<file path="config.mk">
export PLATFORM = asap7
export DESIGN_NAME = ab_split_fifo
export DESIGN_NICKNAME = d
export VERILOG_FILES = /design/src/rtl/ab_split_fifo.sv
export SDC_FILE = /design/constraint.sdc
export NUM_CORES = 1
export LEC_CHECK = 0
export BUFFER_PORTS_ARGS = -buffer_cell BUFx2_ASAP7_75t_R
export CAP_MARGIN = 10
export CORE_MARGIN = 2.5
export CORE_UTILIZATION = 45
export CORNER = BC
export CTS_CLUSTER_SIZE = 8
export DETAILED_ROUTE_END_ITERATION = 8
export SLEW_MARGIN = 20
export SYNTH_ARGS = -nofsm -noshare
export SYNTH_HDL_FRONTEND = slang
export SYNTH_SLANG_ARGS = --single-unit
</file>
<file path="constraint.sdc">
# times in ps, capacitances in fF
create_clock -name clk -period 230 [get_ports clk]
set_input_delay 23 -clock clk [delete_from_list [all_inputs] [get_ports clk]]
set_output_delay 23 -clock clk [all_outputs]
set_load 1 [all_outputs]
</file>
<file path="src/rtl/ab_split_fifo.sv">
// ab_split_fifo: splits each upstream operand pair into two independently drained FIFO streams (a = upper half, b = lower half).
// Define AB_SPLIT_FIFO_COUNT_EN to add registered occupancy outputs count_a / count_b.
module ab_split_fifo #(
  parameter int W_FIFO = 8,
  parameter int D_FIFO = 8
) (
  input  logic                  clk,
  input  logic                  rst,
  input  logic [2*W_FIFO-1:0]   up_data,
  input  logic                  up_valid,
  output logic                  up_ready,
  output logic [W_FIFO-1:0]     down_data_a,
  output logic                  down_valid_a,
  input  logic                  down_ready_a,
  output logic [W_FIFO-1:0]     down_data_b,
  output logic                  down_valid_b,
  input  logic                  down_ready_b
`ifdef AB_SPLIT_FIFO_COUNT_EN
  ,
  output logic [$clog2(D_FIFO+1)-1:0] count_a,
  output logic [$clog2(D_FIFO+1)-1:0] count_b
`endif
);
  localparam int AW = $clog2(D_FIFO);
  logic [1:0] full, valid, rdy;
  logic [1:0][W_FIFO-1:0] dout;
  logic push;
  assign rdy = {down_ready_a, down_ready_b};
  assign up_ready = ~|full;
  assign push = up_valid && up_ready;
  assign down_data_a = dout[1];
  assign down_data_b = dout[0];
  assign down_valid_a = valid[1];
  assign down_valid_b = valid[0];
`ifdef AB_SPLIT_FIFO_COUNT_EN
  logic [1:0][$clog2(D_FIFO+1)-1:0] cnt;
  assign count_a = cnt[1];
  assign count_b = cnt[0];
`endif
  // Branch 1 carries the upper half (a), branch 0 the lower half (b); pointers carry a wrap bit to tell full from empty.
  for (genvar g = 0; g < 2; g++) begin : g_br
    logic [W_FIFO-1:0] mem [D_FIFO];
    logic [AW:0] wptr, rptr;
    logic pop;
    assign valid[g] = wptr != rptr;
    assign full[g] = (wptr ^ rptr) == {1'b1, {AW{1'b0}}};
    assign pop = valid[g] && rdy[g];
    assign dout[g] = mem[rptr[AW-1:0]];
    always_ff @(posedge clk)
      if (push) mem[wptr[AW-1:0]] <= up_data[g*W_FIFO +: W_FIFO];
    always_ff @(posedge clk or negedge rst)
      if (!rst) begin
        wptr <= '0;
        rptr <= '0;
      end else begin
        if (push) wptr <= wptr + 1'b1;
        if (pop) rptr <= rptr + 1'b1;
      end
`ifdef AB_SPLIT_FIFO_COUNT_EN
    logic [$clog2(D_FIFO+1)-1:0] occ;
    assign cnt[g] = occ;
    always_ff @(posedge clk or negedge rst)
      if (!rst) occ <= '0;
      else occ <= occ + ($clog2(D_FIFO+1))'(push) - ($clog2(D_FIFO+1))'(pop);
`endif
  end
endmodule

</file>
* After elaboration in Yosys (flattened, before gate mapping)
Memory sizes are Yosys's and may differ from the RTL's. Index checks and enable logic that the tools add are counted.
Word-level totals: flip-flop bits (word level) 16, latch bits 0, bits in writable memories 128, memory bits (read-only) 0, input port bits 21, output and inout port bits 19, memories kept 2
Memory list:
- g_br[0].mem | words 8, bits a word 8, rd ports 1, clocked after Yosys merged registers in 0, wr ports 1, RTL line 42 | logic [W_FIFO-1:0] mem [D_FIFO];
- g_br[1].mem | words 8, bits a word 8, rd ports 1, clocked after Yosys merged registers in 0, wr ports 1, RTL line 42
Operators by class: $add $sub $neg 4, $mul 0, div/mod/pow operators 0, order comparisons 0, equal/unequal tests 4, shift operators 0, mux-type cells 2, bitwise operators 2, reduce and logical (&&, ||, !) cells 5
Operators with widths (number):
- adder 4 x 1 -> 4 bit (second input constant) | 4
- == test 4 bit (second input constant) | 2
- inequality test 4 bit | 2
- XOR 4 bit | 2
- logical AND 1 bit | 3
- two-way mux 1 bit | 2
- OR reduction 2 bit | 1
- logical NOT 1 bit | 1

* Longest topological paths before layout
Gate-level depths: netlist (run 1).
word-level depth 7, depth in mapped cells 8

* Worst setup path before layout (run 1)
Ideal clock, no wire load.
kind reg-to-reg, start point register g_br[0].rptr[0], end point memory g_br[1].mem[1][0], library setup time 15.1 ps, arrival 179.7 ps, required time 214.9 ps, slack 35.2 ps, cell stages (with the launch flop) 8, buffers on the path 3, cells stage by stage DFFASRHQNx1 -> BUFx6f -> XOR2x1 -> OR4x1 -> BUFx6f -> BUFx3 -> NAND3x2 -> AO21x2
Between the ends: longest elaborated chain between the ends 7
RTL lines:
- start, declared | RTL line 43 | logic [AW:0] wptr, rptr;
- start signal, assigned | RTL line 57 | if (pop) rptr <= rptr + 1'b1;
- XOR 4 bit | RTL line 46 | assign full[g] = (wptr ^ rptr) == {1'b1, {AW{1'b0}}};
- == test 4 bit | RTL line 46
- OR reduction 2 bit | RTL line 29 | assign up_ready = ~|full;
- logical NOT 1 bit | RTL line 29
- logical AND 1 bit | RTL line 30 | assign push = up_valid && up_ready;
- two-way mux 1 bit | RTL line 50 | if (push) mem[wptr[AW-1:0]] <= up_data[g*W_FIFO +: W_FIFO];
- two-way mux 1 bit (implied by the code) | RTL line 50
- end, declared | RTL line 42
No other way between the ends.

* Worst setup path after layout (run 1)
start point register g_br[0].rptr[1], end point output up_ready
Between the ends: longest elaborated chain between the ends 4
RTL lines:
- XOR 4 bit | RTL line 46
- == test 4 bit | RTL line 46
- OR reduction 2 bit | RTL line 29
- logical NOT 1 bit | RTL line 29
- end, declared | RTL line 11 | output logic up_ready,
No other way between the ends.

==> results of run 1 <==
==> tightest hold or removal path, stage by stage <==
cell	delay, ps
BUFx2	11
BUFx2	14
AND3x1	12
XNOR2x2	17
==> worst paths after layout <==
| kind | slack (ps) | endpoint | depth (start not counted) | start |
|---|---|---|---|---|
| setup / recovery | -33 | up_ready | 6 | g_br[0].rptr[1]$_DFFE_PN0P_ |
| hold / removal | 3 | g_br[0].rptr[2]$_DFFE_PN0P_ | 4 | down_ready_b |
| setup reg to reg | -22 | g_br[1].wptr[3]$_DFFE_PN0P_ | 9 | g_br[0].rptr[1]$_DFFE_PN0P_ |
| hold reg to reg | 44 | g_br[0].mem[3][7]$_DFFE_PP_ | 2 | g_br[0].mem[3][7]$_DFFE_PP_ |
| max in group asynchronous | 202 | g_br[1].wptr[3]$_DFFE_PN0P_ | 5 | rst |
| min in group asynchronous | 11 | g_br[0].rptr[3]$_DFFE_PN0P_ | 5 | rst |
==> cell type report <==
class,count,area [um^2],share of cell area
Clock buffer,21,3.85,0.0287
Tap cell,116,3.38,0.0252
Multi-Input combinational cell,514,56.1,0.419
Clock inverter,11,1.20,0.00891
Inverter,140,6.27,0.0467
Sequential cell,144,43.4,0.324
Timing Repair Buffer,153,19.2,0.143
Tie cell,16,0.700,0.00522
==> power groups by stage <==
stage	sequential (uW)	combinational, uW	clock, uW
2_1_floorplan	1990	3110	0
3_3_place_gp	2010	3320	0
3_5_place_dp	2010	3320	0
4_1_cts	1990	3770	913
5_1_grt	2000	4350	945
6_report	1980	4200	913
==> state kept, by name (all words and copies together), names as in the netlist <==
register	count
g_br.mem	128
g_br.rptr	8
g_br.wptr	8
==> cells in the final DEF, fill, tap and decap left out, drive strengths merged, types with 14 or more instances in the layout <==
master / instances
INV: 150
BUF: 174
DFFHQN: 128
OR3: 16
NAND2: 48
OA21: 16
NAND3: 18
AO21: 160
XNOR2: 14
NOR2: 22
DFFASRHQN: 16
TIEHI: 16
AND4: 146
OA211: 48
==> metrics by stage <==
stage / worst slack (ps) / instance area (um^2) / hold WS [ps] / utilization
3_5_place_dp: 11.2 / 116 / 29.5 / 0.463
2_1_floorplan: 35.3 / 116 / 6.10 / -
6_report: -32.6 / 134 / 3.16 / 0.538
3_3_place_gp: 13.9 / 116 / 29.3 / 0.463
5_1_grt: -39.4 / 134 / 0.423 / 0.538
4_1_cts: -34.1 / 128 / 1.23 / 0.513
==> cell families (layout without fill, tap and decap cells) <==
group | after synthesis | in the layout | synth area share
flip-flops | 144 | 144 | 0.377
AO/OA/AOI/OAI | 226 | 226 | 0.199
XOR/XNOR | 24 | 24 | 0.0340
other | 1 | 16 | 0.000380
AND/OR/NAND/NOR | 262 | 264 | 0.246
buffers and inverters | 239 | 325 | 0.144
==> timing repair <==
action,in CTS,in global routing
setup buffers,16,16
hold buffers,25,0
pin swaps,14,116
gates cloned,13,12
endpoints found under the hold margin,152,0
endpoints found under the setup margin,17,148
resized for setup,70,73
==> metal layers <==
layer / up-vias / routed length [um]
M5: 0 / 30
M2: 4586 / 1060
M7: - / 0
M3: 435 / 1490
M1: 3220 / -
M4: 27 / 268
M6: 0 / 0
==> out/qor.tcl, run 1 <==
set qor(outcome) {finished, violations left}
set qor(failed_checks) {setup timing}
set qor(detailed_place_hpwl_um) 1740
set qor(placeableCoreArea_um2) 249
set qor(maximum_number_of_pins_on_one_net_before_global_route_repair) 36
set qor(period_minus_slack_ps) 263
set qor(drt-initial-drc-count) 292
set qor(fp.dieW_um) 21
set qor(port-buffer-count) 39
set qor(drt_first_pass_iters) 4
set qor(setup_tns_ps) -1783
set qor(vdd.ir_drop.worst_mv) 15.9
set qor(fin_nets) 1007
set qor(yosysWarningCount) 1
set qor(grt_pass1_vias) 7259
set qor(ioPinCount) 40
set qor(critical_path.endpoint_type) {output pin}
set qor(post_route_worst_setup_slack_ps) -32.6
set qor(netlist.area_leader.share) 0.324
set qor(power.density_mw_per_mm2) 52900
set qor(post_synth_instance_area_um2) 115
set qor(aggregate_routed_wire_length_um) 2850
set qor(filler_cell_count) 1301
set qor(clk_path_buf_depth) 2
set qor(number_of_synthesized_register_bits) 144
set qor(area_growth_syn_to_layout_pct) 16.4
set qor(clock.fmax_ghz) 3.81
set qor(die_area_um2) 441
set qor(worst_clock_skew_ps) 4.39
set qor(yosys.cell_count.top_type) {AND4x1}
set qor(internal_power_uw) 4530
set qor(grt.m2_usage) 0.170
set qor(sequentialPowerShare) 0.280
set qor(hold_viol) 0
set qor(cts_root_buffer) {BUFx4}
set qor(cp_cell_instances) {BUFx3 -> XOR2x2 -> OR4x2 -> BUFx12f -> AND2x4 -> BUFx6f}
set qor(remaining_drcs) 0
set qor(routed-via-count) 8268
set qor(ys_top_cells_by_count) {AND4x1 (146), INVx1 (140), DFFHQNx1 (128), AO21x2 (99)}
set qor(start_util) 0.462
set qor(min_path_type) {in -> reg}
set qor(worst-endpoint-required_ps) 207
set qor(fp-row-count) 58
set qor(overflow) 0
set qor(syn-mean-instance-area_um2) 0.129
set qor(cap_viol_max_count) 0
set qor(grt_pass1_wl_um) 4170
set qor(power_uw) 7090
set qor(die_h_um) 21
set qor(critPathArrivalTime_ps) 240
set qor(finalCritPeriodShare) 1.14
set qor(slowest_cell_on_crit_path) {DFFASRHQNx1}
set qor(slew_headroom) 0.738
set qor(tritoncts) {done}
set qor(grt_util_m4) 0.0186
set qor(rsz0062_at_grt) {true}
set qor(yosys_most_used_dff) {DFFHQNx1}
set qor(gr_peak_layer) {M2}
set qor(cts.reportedPaths.clkPinSlew_ps) 13
set qor(synthCells) 896
set qor(slowest_delay_ps) 55
set qor(yosysTopAreaCell) {DFFHQNx1}
set qor(placed_cells) 1003
set qor(grt.total_usage) 0.0754
set qor(worstSkewPairLatency_ps) 63
set qor(antenna-diode-count) 0
set qor(clock_sink_count) 144
set qor(ys_types) 25
set qor(sequential_share_of_the_synthesized_area) 0.377
set qor(post_drt_wl_per_cell_um) 2.55
set qor(switchingPower_uw) 2560
set qor(final_antenna_net_count) 0
set qor(final_estimated_routing_congestion_in_global_placement) 0.542
set qor(vias_per_instance) 7.42
set qor(relative_contribution_of_the_clock_network_to_total_power) 0.129
set qor(grt_util_m3) 0.161
set qor(report.final.slew_viol_count) 0
set qor(finalSetupViolations) 116
set qor(maximum_fanout_along_the_worst_path) 4
set qor(timing.setup.critical_path_class) {reg -> out}
set qor(critPathLaunchType) {flip-flop}
set qor(drive_gt1_frac) 0.397
set qor(htree_levels) 4
set qor(power.share.combinational) 0.592
set qor(cts_made_buffers) 17
set qor(critical_path.top_delay_family) {flip-flops}
set qor(worstPathBufferInverterCount) 3
set qor(synthTopCellsByArea) {DFFHQNx1 (32%), AND4x1 (13%), AO21x2 (8.8%)}
set qor(power.leakage_uw) 0.0941
set qor(synthArstFlopShare) 0.111
set qor(power.share.switching) 0.361
set qor(final_cell_count_no_fill) 1115
set qor(worst-slew-pin-transition_ps) 83.7
(Power assumes the default switching activity.)
==> run 2, diff against run 1 <==
--- a/config.mk
+++ b/config.mk
@@ -12,6 +12,7 @@
 export CORNER = BC
 export CTS_CLUSTER_SIZE = 8
 export DETAILED_ROUTE_END_ITERATION = 8
+export SETUP_SLACK_MARGIN = 10.0
 export SLEW_MARGIN = 20
 export SYNTH_ARGS = -nofsm -noshare
 export SYNTH_HDL_FRONTEND = slang
==> out/qor.tcl, run 2 (synthesis gave the netlist of run 1 again) <==
set qor(outcome) {finished, violations left}
set qor(post_route_worst_setup_slack_ps) -32.9
set qor(power.leakage_uw) 0.0983
set qor(worst-slew-pin-transition_ps) 80.8
set qor(min_path_type) {in -> reg}
set qor(cts_root_buffer) {BUFx4}
set qor(clock_sink_count) 144
set qor(fp-row-count) 58
set qor(vias_per_instance) 7.45
set qor(ioPinCount) 40
set qor(grt.total_usage) 0.0754
set qor(cp_cell_instances) {BUFx10 -> BUFx6f -> NAND2x1 -> OA211x2 -> AO21x1 -> OA21x2 -> BUFx3}
set qor(post_drt_wl_per_cell_um) 2.58
set qor(maximum_fanout_along_the_worst_path) 5
set qor(maximum_number_of_pins_on_one_net_before_global_route_repair) 36
set qor(timing.setup.critical_path_class) {reg -> out}
set qor(grt_pass1_wl_um) 4170
set qor(fp.dieW_um) 21
set qor(slowest_delay_ps) 54
set qor(drt_first_pass_iters) 3
set qor(critPathArrivalTime_ps) 240
set qor(slowest_cell_on_crit_path) {DFFASRHQNx1}
set qor(cts_made_buffers) 17
set qor(drt-initial-drc-count) 274
set qor(cap_viol_max_count) 0
set qor(vdd.ir_drop.worst_mv) 16.1
set qor(aggregate_routed_wire_length_um) 2910
set qor(final_estimated_routing_congestion_in_global_placement) 0.542
set qor(routed-via-count) 8399
set qor(rsz0062_at_grt) {true}
set qor(worstSkewPairLatency_ps) 62
set qor(die_h_um) 21
set qor(cts.reportedPaths.clkPinSlew_ps) 13
set qor(placement.cell_area_um2) 116
set qor(port-buffer-count) 39
set qor(finish.instance_area_um2) 136
set qor(placeableCoreArea_um2) 249
set qor(failed_checks) {setup timing}
set qor(clk_path_buf_depth) 2
set qor(tritoncts) {done}
set qor(mostFrequentLayoutCell) {AND4x1}
set qor(slew_headroom) 0.747
set qor(layout.cells.most_common_list) {AND4x1 (146), INVx1 (137), DFFHQNx1 (128), AO21x2 (99), AO21x1 (61)}
set qor(pre_cts_ws_ps) 11.2
set qor(critPathLaunchType) {flip-flop}
set qor(worst-endpoint-required_ps) 207
set qor(largest_register_ff_count) 128
set qor(period_minus_slack_ps) 263
set qor(final_antenna_net_count) 0
set qor(drive_gt1_frac) 0.405
set qor(overflow) 0
set qor(start_util) 0.462
set qor(antenna-diode-count) 0
set qor(area_growth_syn_to_layout_pct) 18.2
set qor(detailed_place_hpwl_um) 1740
set qor(die_area_um2) 441
set qor(worst_clock_skew_ps) 4.26
set qor(fin_nets) 1020
set qor(hold_viol) 0
set qor(finalSetupViolations) 117
set qor(report.final.slew_viol_count) 0
set qor(htree_levels) 4
set qor(clock.fmax_ghz) 3.80
set qor(grt_pass1_vias) 7286
set qor(power.density_mw_per_mm2) 53200
set qor(remaining_drcs) 0
set qor(critical_path.endpoint_type) {output pin}
set qor(finalCritPeriodShare) 1.14
set qor(setup_tns_ps) -1795
[run 2: cell count changes in the layout (fill, tap and decap cells not counted)]
cell / delta
BUFx4: +1
BUFx6f: +5
BUFx10: -1
BUFx4f: -5
BUFx12f: +5
BUFx3: +8
[run 2: timing repair]
item | 4_1_cts | 5_1_grt
hold buffers | 25 | 0
setup buffers | 17 | 23
setup endpoints to repair | 19 | 155
pin swaps | 20 | 158
cloned | 13 | 16
gates resized for setup | 73 | 88
hold endpoints to repair | 152 | 0
[run 2: critical path: cells and delay by family, from the launching register on]
kind / cells / cell delay (ps)
AO/OA/AOI/OAI: 3 / 64
flip-flops: 1 / 54
buffers and inverters: 3 / 52
AND/OR/NAND/NOR: 1 / 5
[run 2: final timing paths]
path	start	end	slack, ps	cells past startpoint
worst max-delay path	g_br[0].rptr[1]$_DFFE_PN0P_	down_data_b[2]	-33	7
worst min-delay path	down_ready_b	g_br[0].rptr[2]$_DFFE_PN0P_	3	4
worst max register to register	g_br[0].rptr[1]$_DFFE_PN0P_	g_br[1].wptr[3]$_DFFE_PN0P_	-22	9
worst min register to register	g_br[0].mem[3][7]$_DFFE_PP_	g_br[0].mem[3][7]$_DFFE_PP_	44	2
max in group asynchronous	rst	g_br[1].wptr[3]$_DFFE_PN0P_	201	5
min in group asynchronous	rst	g_br[0].rptr[3]$_DFFE_PN0P_	10	5
[run 2: layer usage]
metal / wire length, um / vias to the layer above / GRT usage / part of all wire
M1: - / 3248 / - / -
M2: 1060 / 4664 / 0.169 / 0.36
M3: 1540 / 448 / 0.162 / 0.53
M4: 276 / 39 / 0.0186 / 0.095
M5: 33 / 0 / 0.0135 / 0.011
M6: 0 / 0 / 0 / 0
M7: 0 / - / 0 / 0
[run 2: layout make-up]
class / instances / area (um^2)
clock inverters: 11 / 1.20
flip-flops and latches: 144 / 43.4
repair buffers: 166 / 21.3
inverters: 140 / 6.27
well taps: 116 / 3.38
clock buffers: 21 / 3.85
fillers: 1276 / 113
tie cells: 16 / 0.700
multi-input cells: 514 / 56.1
[run 2: report_power, final]
group	leakage [uW]	total, uW	internal (uW)	switching (uW)
registers	0.0222	1980	1750	235
clock network	0.00434	911	491	420
logic	0.0718	4350	2400	1950
total	0.0983	7240	4640	2600
[run 2: per-stage QoR]
| step | utilization | cells | hold WS [ps] | power [uW] |
|---|---|---|---|---|
| floorplan | - | 911 | 6.10 | 5100 |
| global placement | 0.463 | 1003 | 29.3 | 5340 |
| detailed placement | 0.463 | 1003 | 29.5 | 5330 |
| CTS | 0.514 | 1090 | 1.23 | 6680 |
| global route | 0.546 | 1128 | 0.331 | 7440 |
| finish | 0.546 | 1128 | 2.81 | 7240 |
==> run 3, diff against run 2 <==
==> constraint.sdc (replaced) <==
# times in ps, capacitances in fF
create_clock -name clk -period 230 [get_ports clk]
set_input_delay 23 -clock clk [delete_from_list [all_inputs] [get_ports clk]]
set_output_delay 23 -clock clk [all_outputs]
set_load 2 [all_outputs]
==> out/qor.tcl, run 3 (synthesis gave the netlist of run 1 again) <==
set qor(grt_pass1_vias) 7311
set qor(critical_path.endpoint_type) {output pin}
set qor(clock_sink_count) 144
set qor(detailroute.wirelength.m4_um) 271
set qor(ff2ff_setup_slack_ps) -22
set qor(relative_contribution_of_the_clock_network_to_total_power) 0.148
set qor(grt_pass1_wl_um) 4100
set qor(cts_made_buffers) 17
set qor(min_path_type) {in -> reg}
set qor(drt-initial-drc-count) 224
set qor(post_drt_wl_per_cell_um) 2.57
set qor(detailed_place_hpwl_um) 1730
set qor(setup_tns_ps) -2122
set qor(die_area_um2) 441
set qor(worst_clock_skew_ps) 4.95
set qor(slew_headroom) 0.737
set qor(fin_nets) 1033
set qor(pre_cts_ws_ps) -10.4
set qor(critPathArrivalTime_ps) 239
set qor(aggregate_routed_wire_length_um) 2940
set qor(worstSkewPairLatency_ps) 64
set qor(m3WireLength_um) 1490
set qor(routed-via-count) 8582
set qor(filler_cell_count) 1232
set qor(finish.instance_area_um2) 140
set qor(rsz0062_at_grt) {true}
set qor(final_estimated_routing_congestion_in_global_placement) 0.531
set qor(timing.setup.critical_path_class) {reg -> out}
set qor(power.share.combinational) 0.593
set qor(tritoncts) {done}
set qor(die_h_um) 21
set qor(layout.cells.most_common_list) {AND4x1 (146), INVx1 (137), DFFHQNx1 (128), AO21x2 (99), AO21x1 (61)}
set qor(worst-endpoint-required_ps) 207
set qor(remaining_drcs) 0
set qor(finalSetupViolations) 130
set qor(fp.dieW_um) 21
set qor(wl_m2_um) 1120
set qor(seqCellArea_um2) 43.4
set qor(final_antenna_net_count) 0
set qor(largest_register_ff_count) 128
set qor(port-buffer-count) 39
set qor(worst-r2r-cell-count) 11
set qor(top_signal_layer_used) {M5}
set qor(finalCritPeriodShare) 1.14
set qor(clk_path_buf_depth) 2
set qor(internal_power_uw) 5030
set qor(antenna-diode-count) 0
set qor(sequentialPowerShare) 0.259
set qor(maximum_number_of_pins_on_one_net_before_global_route_repair) 32
set qor(vdd.ir_drop.worst_mv) 18.1
set qor(cap_viol_max_count) 0
set qor(clock.fmax_ghz) 3.82
set qor(power.leakage_uw) 0.103
set qor(outcome) {finished, violations left}
set qor(cts_root_buffer) {BUFx4}
set qor(power.share.switching) 0.349
set qor(cts.reportedPaths.clkPinSlew_ps) 16
set qor(vias_per_instance) 7.52
set qor(hold_viol) 0
set qor(area_growth_syn_to_layout_pct) 21.3
set qor(period_minus_slack_ps) 262
set qor(overflow) 0
set qor(grt.total_usage) 0.0740
set qor(placeableCoreArea_um2) 249
set qor(htree_levels) 4
set qor(maximum_fanout_along_the_worst_path) 7
set qor(whs_path_depth) 4
set qor(failed_checks) {setup timing}
set qor(critPathLaunchType) {flip-flop}
set qor(final_core_utilization) 0.560
set qor(fp-row-count) 58
set qor(worst-slew-pin-transition_ps) 84.2
set qor(switchingPower_uw) 2690
set qor(start_util) 0.462
set qor(report.final.slew_viol_count) 0
set qor(power.density_mw_per_mm2) 55300
set qor(placement.cell_area_um2) 116
set qor(multiInputGateArea_um2) 56.4
set qor(finalHoldWorstSlack_ps) 3.26
set qor(post_route_worst_setup_slack_ps) -31.9
set qor(drt_first_pass_iters) 4
set qor(ioPinCount) 40
set qor(mostFrequentLayoutCell) {AND4x1}
set qor(drive_gt1_frac) 0.418
run 3: path summary, 6_finish.rpt:
check	startpoint	to
worst max register to register	g_br[1].rptr[1]$_DFFE_PN0P_	g_br[1].mem[1][4]$_DFFE_PP_
worst max-delay path	g_br[0].rptr[0]$_DFFE_PN0P_	down_data_b[4]
min in group asynchronous	rst	g_br[0].rptr[3]$_DFFE_PN0P_
worst min register to register	g_br[0].mem[3][7]$_DFFE_PP_	g_br[0].mem[3][7]$_DFFE_PP_
max in group asynchronous	rst	g_br[1].wptr[1]$_DFFE_PN0P_
worst min-delay path	up_data[6]	g_br[0].mem[2][6]$_DFFE_PP_
run 3: layout make-up:
class,instances,share of cell area
Tie cell,16,0.00501
Clock inverter,7,0.00448
Sequential cell,144,0.310
Inverter,140,0.0444
Timing Repair Buffer,179,0.167
Multi-Input combinational cell,514,0.404
Clock buffer,25,0.0407
Tap cell,116,0.0242
run 3: timing repair:
item | 4_1_cts | 5_1_grt
endpoints found under the hold margin | 152 | 2
pin swaps | 65 | 100
cloned | 11 | 15
hold buffers | 25 | 2
setup buffers | 20 | 34
setup endpoints to repair | 19 | 155
resized for setup | 85 | 93
run 3: power by group through the flow:
stage / clock, uW / sequential, uW / combinational, uW
global placement: 0 / 2010 / 3370
finish: 1150 / 2000 / 4580
detailed placement: 0 / 2010 / 3370
floorplan: 0 / 1990 / 3160
CTS: 1150 / 1990 / 3880
global route: 1180 / 2020 / 4730
run 3: worst max-delay path, stage by stage, from the launching register on:
cell and delay, ps:
DFFASRHQNx1 49, BUFx10 22, BUFx12f 15, NAND2x2 5
OA211x2 26, OR3x1 22, OA21x2 14, BUFx3 14
run 3: per-stage QoR:
stage | power [uW] | std cells
2_1_floorplan | 5150 | 911
3_3_place_gp | 5390 | 1003
3_5_place_dp | 5380 | 1003
4_1_cts | 7010 | 1091
5_1_grt | 7930 | 1141
6_report | 7730 | 1141
run 3: routing by layer:
layer / GRT usage / vias to the layer above
M5: 0.0176 / 0
M4: 0.0221 / 46
M6: 0 / 0
M2: 0.167 / 4751
M3: 0.152 / 517
M1: - / 3268
M7: 0 / -
